`config.mk`:
```
export PLATFORM = asap7
export DESIGN_NAME = mcpu_gen_flat
export DESIGN_NICKNAME = d
export VERILOG_FILES = /design/src/rtl/mcpu_gen_if.sv /design/src/rtl/mcpu_gen.sv /design/src/flat_wrapper.sv
export SDC_FILE = /design/constraint.sdc
export NUM_CORES = 1
export LEC_CHECK = 0
export ABC_AREA = 1
export BUFFER_PORTS_ARGS = -buffer_cell BUFx2_ASAP7_75t_R
export CORE_AREA = 1 1 9.2 7.4
export CORNER = BC
export CTS_BUF_LIST = BUFx4_ASAP7_75t_R BUFx8_ASAP7_75t_R
export DETAILED_ROUTE_END_ITERATION = 8
export DIE_AREA = 0 0 10.2 8.4
export PLACE_DENSITY_LB_ADDON = 0.1
export SYNTH_ARGS = -nofsm -noshare
export SYNTH_HDL_FRONTEND = slang
export SYNTH_SLANG_ARGS = --single-unit
```
`constraint.sdc`:
```
# times in ps, capacitances in fF
create_clock -name clk -period 240 [get_ports clk]
set_input_delay 24 -clock clk [delete_from_list [all_inputs] [get_ports clk]]
set_output_delay 24 -clock clk [all_outputs]
set_load 3 [all_outputs]
```
`src/rtl/mcpu_gen_if.sv`:
```
// Memory-side bus of the mcpu_gen core: single-port read/write memory with a ready handshake.
// The core drives the master modport; a memory model or arbiter drives the slave modport.
interface mcpu_gen_if #(
    parameter int unsigned DW = 8
);
    localparam int unsigned AW = DW - 2;

    logic          mem_rdy;
    logic [DW-1:0] din;
    logic [AW-1:0] addr;
    logic [DW-1:0] dout;
    logic          re;
    logic          we;
    logic          halted;

    modport master (
        input  mem_rdy,
        input  din,
        output addr,
        output dout,
        output re,
        output we,
        output halted
    );

    modport slave (
        output mem_rdy,
        output din,
        input  addr,
        input  dout,
        input  re,
        input  we,
        input  halted
    );
endinterface

```
`src/rtl/mcpu_gen.sv`:
```
// Minimal accumulator CPU (NOR/ADD/STA/JCC) with a ready-stretched memory bus.
// Optional HALT-on-self-jump behaviour is enabled by defining MCPU_GEN_HALT_EN.
module mcpu_gen #(
    parameter int unsigned DW = 8
) (
    input  logic        clk,
    input  logic        rst,
    mcpu_gen_if.master  bus
);
    localparam int unsigned AW = DW - 2;

    localparam logic [1:0] OpNor = 2'b00;
    localparam logic [1:0] OpAdd = 2'b01;
    localparam logic [1:0] OpSta = 2'b10;
    localparam logic [1:0] OpJcc = 2'b11;

    typedef enum logic [1:0] {
        StFetch = 2'd0,
        StExec  = 2'd1,
        StJnt   = 2'd2
`ifdef MCPU_GEN_HALT_EN
        ,
        StHalt  = 2'd3
`endif
    } state_e;

    state_e        state_q, state_d;
    logic [DW-1:0] acc_q, acc_d;
    logic          carry_q, carry_d;
    logic [AW-1:0] pc_q, pc_d;
    logic [AW-1:0] adreg_q, adreg_d;
    logic [1:0]    op_q, op_d;

    logic          re_c;
    logic          we_c;
    logic [DW:0]   sum;
    logic [1:0]    din_op;
    logic [AW-1:0] din_opnd;

    assign sum      = {1'b0, acc_q} + {1'b0, bus.din};
    assign din_op   = bus.din[DW-1:DW-2];
    assign din_opnd = bus.din[AW-1:0];

    always_ff @(posedge clk) begin
        if (!rst) begin
            state_q <= StFetch;
            acc_q   <= '0;
            carry_q <= 1'b0;
            pc_q    <= '0;
            adreg_q <= '0;
            op_q    <= OpNor;
        end else begin
            state_q <= state_d;
            acc_q   <= acc_d;
            carry_q <= carry_d;
            pc_q    <= pc_d;
            adreg_q <= adreg_d;
            op_q    <= op_d;
        end
    end

    always_comb begin
        state_d = state_q;
        acc_d   = acc_q;
        carry_d = carry_q;
        pc_d    = pc_q;
        adreg_d = adreg_q;
        op_d    = op_q;
        re_c    = 1'b0;
        we_c    = 1'b0;

        unique case (state_q)
            StFetch: begin
                re_c = 1'b1;
                if (bus.mem_rdy) begin
                    pc_d    = adreg_q + AW'(1);
                    adreg_d = din_opnd;
                    op_d    = din_op;
                    if (din_op != OpJcc) begin
                        state_d = StExec;
                    end else if (carry_q) begin
                        state_d = StJnt;
`ifdef MCPU_GEN_HALT_EN
                    end else if (din_opnd == adreg_q) begin
                        state_d = StHalt;
`endif
                    end else begin
                        // Taken jump: the target is already in adreg, fetch it next.
                        state_d = StFetch;
                    end
                end
            end
            StExec: begin
                re_c = (op_q == OpNor) || (op_q == OpAdd);
                we_c = (op_q == OpSta);
                if (bus.mem_rdy) begin
                    unique case (op_q)
                        OpNor:   acc_d = ~(acc_q | bus.din);
                        OpAdd:   {carry_d, acc_d} = sum;
                        default: ;
                    endcase
                    adreg_d = pc_q;
                    state_d = StFetch;
                end
            end
            StJnt: begin
                // Not-taken jump consumes the carry and resumes at the fall-through pc.
                carry_d = 1'b0;
                adreg_d = pc_q;
                state_d = StFetch;
            end
`ifdef MCPU_GEN_HALT_EN
            StHalt: begin
                state_d = StHalt;
            end
`endif
            default: begin
                state_d = StFetch;
            end
        endcase
    end

    // Strobes and address are forced quiet while reset is held, before the first reset edge.
    assign bus.addr = rst ? adreg_q : '0;
    assign bus.re   = rst & re_c;
    assign bus.we   = rst & we_c;
    assign bus.dout = acc_q;

`ifdef MCPU_GEN_HALT_EN
    assign bus.halted = rst && (state_q == StHalt);
`else
    assign bus.halted = 1'b0;
`endif

    a_strobe_excl: assert property (@(posedge clk) !(bus.re && bus.we));
    a_halt_quiet:  assert property (@(posedge clk) bus.halted |-> !(bus.re || bus.we));

endmodule

```
`src/flat_wrapper.sv`:
```
// flat-port wrapper written by rule: the top's interface ports become plain ports
module mcpu_gen_flat 
#(
    parameter int unsigned DW = 8
)
  (clk, rst, bus_mem_rdy, bus_din, bus_addr, bus_dout, bus_re, bus_we, bus_halted);
  mcpu_gen_if #(.DW(DW)) bus_i ();
  input  logic clk;
  input  logic rst;
  input wire logic [$bits(bus_i.mem_rdy)-1:0] bus_mem_rdy;
  input wire logic [$bits(bus_i.din)-1:0] bus_din;
  output wire logic [$bits(bus_i.addr)-1:0] bus_addr;
  output wire logic [$bits(bus_i.dout)-1:0] bus_dout;
  output wire logic [$bits(bus_i.re)-1:0] bus_re;
  output wire logic [$bits(bus_i.we)-1:0] bus_we;
  output wire logic [$bits(bus_i.halted)-1:0] bus_halted;
  assign bus_i.mem_rdy = bus_mem_rdy;
  assign bus_i.din = bus_din;
  assign bus_addr = bus_i.addr;
  assign bus_dout = bus_i.dout;
  assign bus_re = bus_i.re;
  assign bus_we = bus_i.we;
  assign bus_halted = bus_i.halted;
  mcpu_gen #(.DW(DW)) u_core (.clk(clk), .rst(rst), .bus(bus_i));
endmodule
```
==> results of run 1 <==
## sequential cells by signal, summed over array words and instances, names as in the netlist
register,flops
u_core.bus.dout,8
u_core.adreg_q,6
u_core.pc_q,6
u_core.op_q,2
u_core.state_q,2
u_core.carry_q,1
## through the flow
| step | hold slack [ps] | total power, mW | setup WS (ps) | instance area (sq um) |
|---|---|---|---|---|
| 6_report | 3.53 | 0.388 | 52.2 | 30.5 |
| 3_3_place_gp | 46.0 | 0.311 | 50.6 | 29.9 |
| 3_5_place_dp | 46.0 | 0.311 | 48.5 | 29.9 |
| 2_1_floorplan | 29.6 | 0.291 | 57.0 | 26.9 |
| 5_1_grt | 2.66 | 0.400 | 43.2 | 30.5 |
| 4_1_cts | 0.447 | 0.390 | 52.5 | 30.4 |
## per-layer routing
layer  vias up  track usage
M4          14       0.0248
M6           0            0
M1         814            -
M7           -            0
M2         991        0.181
M3         104        0.141
M5           0       0.0169
## worst max-delay path by stage
stage / from / endpoint / slack [ps] / depth (start not counted)
final: u_core.bus.dout[0] / u_core.bus.dout[6] / 52 / 10
after global routing: u_core.bus.dout[0] / u_core.bus.dout[6] / 43 / 10
after CTS: u_core.bus.dout[0] / u_core.bus.dout[6] / 53 / 10
after detailed placement: bus_din[0] / u_core.bus.dout[6] / 48 / 13
after global placement: bus_din[0] / u_core.bus.dout[6] / 51 / 13
after floorplan: u_core.bus.dout[0] / u_core.bus.dout[6] / 57 / 10
## report_power, final
group / internal (mW) / total (mW) / switching, mW / leakage [nW]
Combinational: 0.0522 / 0.123 / 0.0703 / 14.7
Sequential: 0.170 / 0.183 / 0.0127 / 4.06
Clock: 0.0317 / 0.0827 / 0.0510 / 0.261
Total: 0.254 / 0.388 / 0.134 / 19.1
## layout by cell type, fill, tap and decap left out, types with 2 or more instances in the layout
| cell type | instances |
|---|---|
| OA211x2 | 2 |
| NOR2x2 | 5 |
| AO21x1 | 18 |
| INVx2 | 15 |
| NAND2x2 | 5 |
| AO32x1 | 6 |
| AND2x2 | 2 |
| BUFx4 | 3 |
| INVx3 | 6 |
| XOR2x2 | 4 |
| OA21x2 | 20 |
| OAI21x1 | 6 |
| NOR2x1 | 31 |
| DFFHQNx1 | 25 |
| AND4x1 | 2 |
| BUFx2 | 28 |
| AOI21x1 | 15 |
| AND3x1 | 3 |
| XNOR2x2 | 2 |
| INVx1 | 26 |
| NAND2x1 | 36 |
## area by class of cell
cell class	count	area [sq um]	area share
clock inverters	1	0.0583	0.00191
multi-input cells	163	16.8	0.552
clock buffers	3	0.306	0.0101
flip-flops and latches	25	7.29	0.239
inverters	47	2.48	0.0814
well taps	46	1.34	0.0440
repair buffers	29	2.13	0.0699
tie cells	1	0.0437	0.00144
## critical path, cell delays in order (launching register included)
cell and delay [ps]:
DFFHQNx1 50, NOR2x1 17, INVx1 12, FAx1 19, INVx1 12, NOR2x1 11
OAI21x1 16, OAI21x1 13, AOI21x1 12, NAND2x1 9, AOI21x1 9
## kinds of logic after synthesis
logic type,count (synthesis),share of synthesized area
compound gates,67,0.260
xor+xnor,7,0.0422
fa+ha+maj,1,0.00758
buf+inv,51,0.103
flops,25,0.271
other cells,1,0.00162
simple gates,88,0.315
==> flow_summary.ini, run 1 <==
[status]
status = completed

[synth]
synth_cells = 240
synth_top_cell_by_area = DFFHQNx1
avgSynthCellArea_sq_um = 0.112
synth_area_leaders = DFFHQNx1, NAND2x1, NOR2x1
yosysWarnings = 1
yosysSeqAreaShare = 0.271
syn-num-nets = 252
syn-cell-area_sq_um = 26.9
yosys-top-cells-count = NAND2x1, NOR2x1, INVx1, DFFHQNx1, OA21x2
ys_seq_elements = 25
ys_types = 29
synth_top_flop_cell = DFFHQNx1
yosysMostFrequentCell = NAND2x1
postSynth.asyncResetShare = 0
synth_top_area_share = 0.271

[worst_hold_path]
holdCritStartpoint = bus_mem_rdy
holdPathEnd = u_core.state_q[1]
holdCritPathClass = primary input to register
holdPathStages = 2

[sta]
fin_crit_ps = 188
worst_slew_margin_rel = 0.785
fin_setup_tns_ps = 0
setup_viol = 0
slew_viol_final = 0
skew_ps = 3.50
finalHoldViolations = 0
grt_setup_unrepaired = no
period_share = 0.783
worst_pin_slew_ps = 68.9
clock.fmax_ghz = 5.32

[placed_design]
gp_congestion = 0.504
post-place-cells = 309
io_buffers = 26
hpwl_microns = 372

[setup_path]
startpoint_type = register
cp.required_ps = 275
r2r_start = u_core.bus.dout[0]
cp_max_fo = 4
arrival_ps = 223
r2r-end = u_core.bus.dout[6]
crit_path_end_kind = register
r2r_slack_ps = 52
path_class = register to register
rr_worst_depth = 10

[cells_and_area]
fin_nets = 282
final_util = 0.601
stdcell_count = 315
synthToLayoutAreaGrowth_pct = 13.1
diodes = 0
fill_cells = 296
drive_gt1_frac = 0.357

[power_and_ir_drop]
powerDensity_mw_per_mm2 = 12700
leakagePower_nw = 19.1
irDropWorstVdd_mv = 6.34

[global_routing]
track_usage = 0.0746
grt_pass1_wl_microns = 812
overflow = 0
grt_pass1_vias = 1865
grt_max_degree = 18

[clock_network]
cts_tree = done
numCtsBuffers = 3
clock_path_buffers = 2
clock-sinks = 25
cts_hold_buffers = 1
clk_pin_slew_worst_paths_ps = 22
cts-resized-gates = 0
clock_latency_ps = 41
cts_setup_buffers = 0
cts_max_level = 1
cts_root_buffer = BUFx4

[route]
dr.pass1.iters = 2
highest_layer = M5
routed_wl_microns = 477
vias = 1923
postRouteAntennaNets = 0
wl_per_cell_microns = 1.51
wl_m4_microns = 45
routed-wl-m3_microns = 209
drtIter0Drc = 15
drc = 0
m2_length_microns = 208
avgViaCountPerCell = 6.10

[run]
cap_violations = 0

[die]
fp.dieW_microns = 10.2
die-area_sq_um = 85.7
rows = 23
io_pins = 28
die_y_microns = 8.40
initial_core_util = 0.532
core_sq_um = 50.6
Power figures use the tool's default switching activity.
==> inputs of run 2 (changes only) <==
--- a/config.mk
+++ b/config.mk
@@ -7,11 +7,11 @@
 export LEC_CHECK = 0
 export ABC_AREA = 1
 export BUFFER_PORTS_ARGS = -buffer_cell BUFx2_ASAP7_75t_R
-export CORE_AREA = 1 1 9.2 7.4
+export CORE_AREA = 1 1 9.3 7.5
 export CORNER = BC
 export CTS_BUF_LIST = BUFx4_ASAP7_75t_R BUFx8_ASAP7_75t_R
 export DETAILED_ROUTE_END_ITERATION = 8
-export DIE_AREA = 0 0 10.2 8.4
+export DIE_AREA = 0 0 10.3 8.5
 export PLACE_DENSITY_LB_ADDON = 0.1
 export SYNTH_ARGS = -nofsm -noshare
 export SYNTH_HDL_FRONTEND = slang
==> constraint.sdc (replaced) <==
# times in ps, capacitances in fF
create_clock -name clk -period 150 [get_ports clk]
set_input_delay 15 -clock clk [delete_from_list [all_inputs] [get_ports clk]]
set_output_delay 15 -clock clk [all_outputs]
set_load 3 [all_outputs]
==> run 2 against run 1 <==
Net effect:
- the run now ends with setup timing unresolved
- sequential power grew 57%
- first-iteration DRC count grew 40%
- register-to-register slack lost 74 ps
- clock power grew 68%
- clock-buffer cell count is the same
- largest cell class unchanged
==> flow_summary.ini, run 2 (same netlist as run 1, synthesis figures left out) <==
[die]
io_pins = 28
initial_core_util = 0.525
core_sq_um = 51.3
fp.dieW_microns = 10.3
rows = 23
die-area_sq_um = 87.6
die_y_microns = 8.50

[route]
m2_length_microns = 243
dr.pass1.iters = 3
avgViaCountPerCell = 5.89
drc = 0
routed_wl_microns = 527
routed-wl-m3_microns = 232
wl_per_cell_microns = 1.48
postRouteAntennaNets = 0
drtIter0Drc = 21
wl_m4_microns = 39
vias = 2091

[sta]
grt_setup_unrepaired = yes
setup_ws_ps = -25.3
worst_slew_margin_rel = 0.805
finalHoldViolations = 0
period_share = 1.17
fin_crit_ps = 175
skew_ps = 2.66
worst_pin_slew_ps = 62.3
slew_viol_final = 0
setup_viol = 11
clock.fmax_ghz = 5.70

[cells_and_area]
fin_nets = 322
regArea_sq_um = 7.33
stdcell_count = 355
mostFrequentLayoutCells = BUFx3, NAND2x1, NOR2x1
multi_input_area_sq_um = 17.2
drive_gt1_frac = 0.482
synthToLayoutAreaGrowth_pct = 30.3
mostFrequentLayoutCell = BUFx3
fill_cells = 298
largest_register_ffs = 8
diodes = 0

[setup_path]
critical_path_buf_inv_count = 3
startpoint_type = register
r2r_start = u_core.bus.dout[0]
critPathTopFamily = flip-flops
path_class = register to output pin
crit_top_cell = BUFx3
cp_max_fo = 2
cp.required_ps = 135
worstPathCellList = INVx3, NOR2x2, BUFx3, AND4x1, BUFx3
crit_path_end_kind = output pin
max_stage_delay_ps = 48
r2r-end = u_core.bus.dout[6]
rr_worst_depth = 11
arrival_ps = 160
r2r_slack_ps = -22
slowest_stage = DFFHQNx1

[clock_network]
cts_tree = done
numCtsBuffers = 3
clock_path_buffers = 2
cts_max_level = 1
clk_pin_slew_worst_paths_ps = 22
cts_root_buffer = BUFx4
clock-sinks = 25
clock_latency_ps = 41

[placed_design]
gp_congestion = 0.523
hpwl_microns = 411
dpl_worst_slack_ps = -25.0
post-place-cells = 341
io_buffers = 26

[power_and_ir_drop]
irDropWorstVdd_mv = 9.65
leakagePower_nw = 24.6
power.total_uw = 677
powerDensity_mw_per_mm2 = 19300

[global_routing]
grt_pass1_vias = 1946
track_usage = 0.0778
overflow = 0
grt_max_degree = 18
grt_pass1_wl_microns = 864

[worst_hold_path]
holdPathEnd = u_core.op_q[1]
holdCritStartpoint = bus_din[7]
holdCritPathClass = primary input to register
holdPathStages = 3

[status]
status = finished with violations
violations = setup timing

[run]
cap_violations = 0
run 2: tightest hold or removal path, cell delays in order:
cell and delay [ps]:
BUFx2 10, BUFx2 15, OA21x2 17
run 2: worst max path at each step:
| stage | end | depth (start not counted) | slack, ps | startpoint |
|---|---|---|---|---|
| 3_5_place_dp | u_core.bus.dout[6] | 11 | -25 | u_core.bus.dout[0] |
| 5_1_grt | u_core.bus.dout[6] | 11 | -31 | u_core.bus.dout[0] |
| 3_3_place_gp | u_core.bus.dout[6] | 11 | -23 | u_core.bus.dout[0] |
| 2_1_floorplan | u_core.bus.dout[6] | 10 | -33 | u_core.bus.dout[0] |
| 4_1_cts | bus_we | 5 | -23 | u_core.state_q[1] |
| 6_report | bus_we | 5 | -25 | u_core.state_q[1] |
run 2: metrics by stage:
step                setup TNS (ps)  instance area (sq um)  utilization  hold WS, ps
floorplan                     -132                   27.0            -         20.6
global placement              -122                   33.2        0.646         36.7
detailed placement            -131                   33.2        0.646         36.5
CTS                           -142                   34.5        0.672         2.08
global route                  -205                   35.1        0.684         3.11
finish                        -142                   35.1        0.684         2.80
run 2: what timing repair did:
| action | in CTS | in global routing |
|---|---|---|
| pin swaps | 4 | 15 |
| hold endpoints to repair | 3 | 0 |
| gates resized for setup | 5 | 15 |
| setup buffers | 6 | 2 |
| hold buffers | 3 | 0 |
| setup endpoints to repair | 12 | 25 |
| gates cloned | 0 | 0 |
run 2: metal layers:
metal / track usage / part of all wire / vias to the layer above
M6: 0 / 0 / 0
M5: 0.0132 / 0.023 / 0
M3: 0.145 / 0.44 / 101
M2: 0.195 / 0.46 / 1080
M4: 0.0217 / 0.074 / 15
M7: 0 / 0 / -
M1: - / - / 895
run 2: report_power, final:
part           leakage (nW)  switching [mW]  internal (mW)
Sequential             4.19          0.0156          0.273
Combinational          20.1           0.131          0.119
Clock                 0.294          0.0865         0.0529
run 2: cell type report:
type,instances,area share
inverters,47,0.0727
well taps,46,0.0382
multi-input cells,163,0.491
repair buffers,69,0.177
flip-flops and latches,25,0.209
clock inverters,1,0.00249
clock buffers,3,0.00872
tie cells,1,0.00125
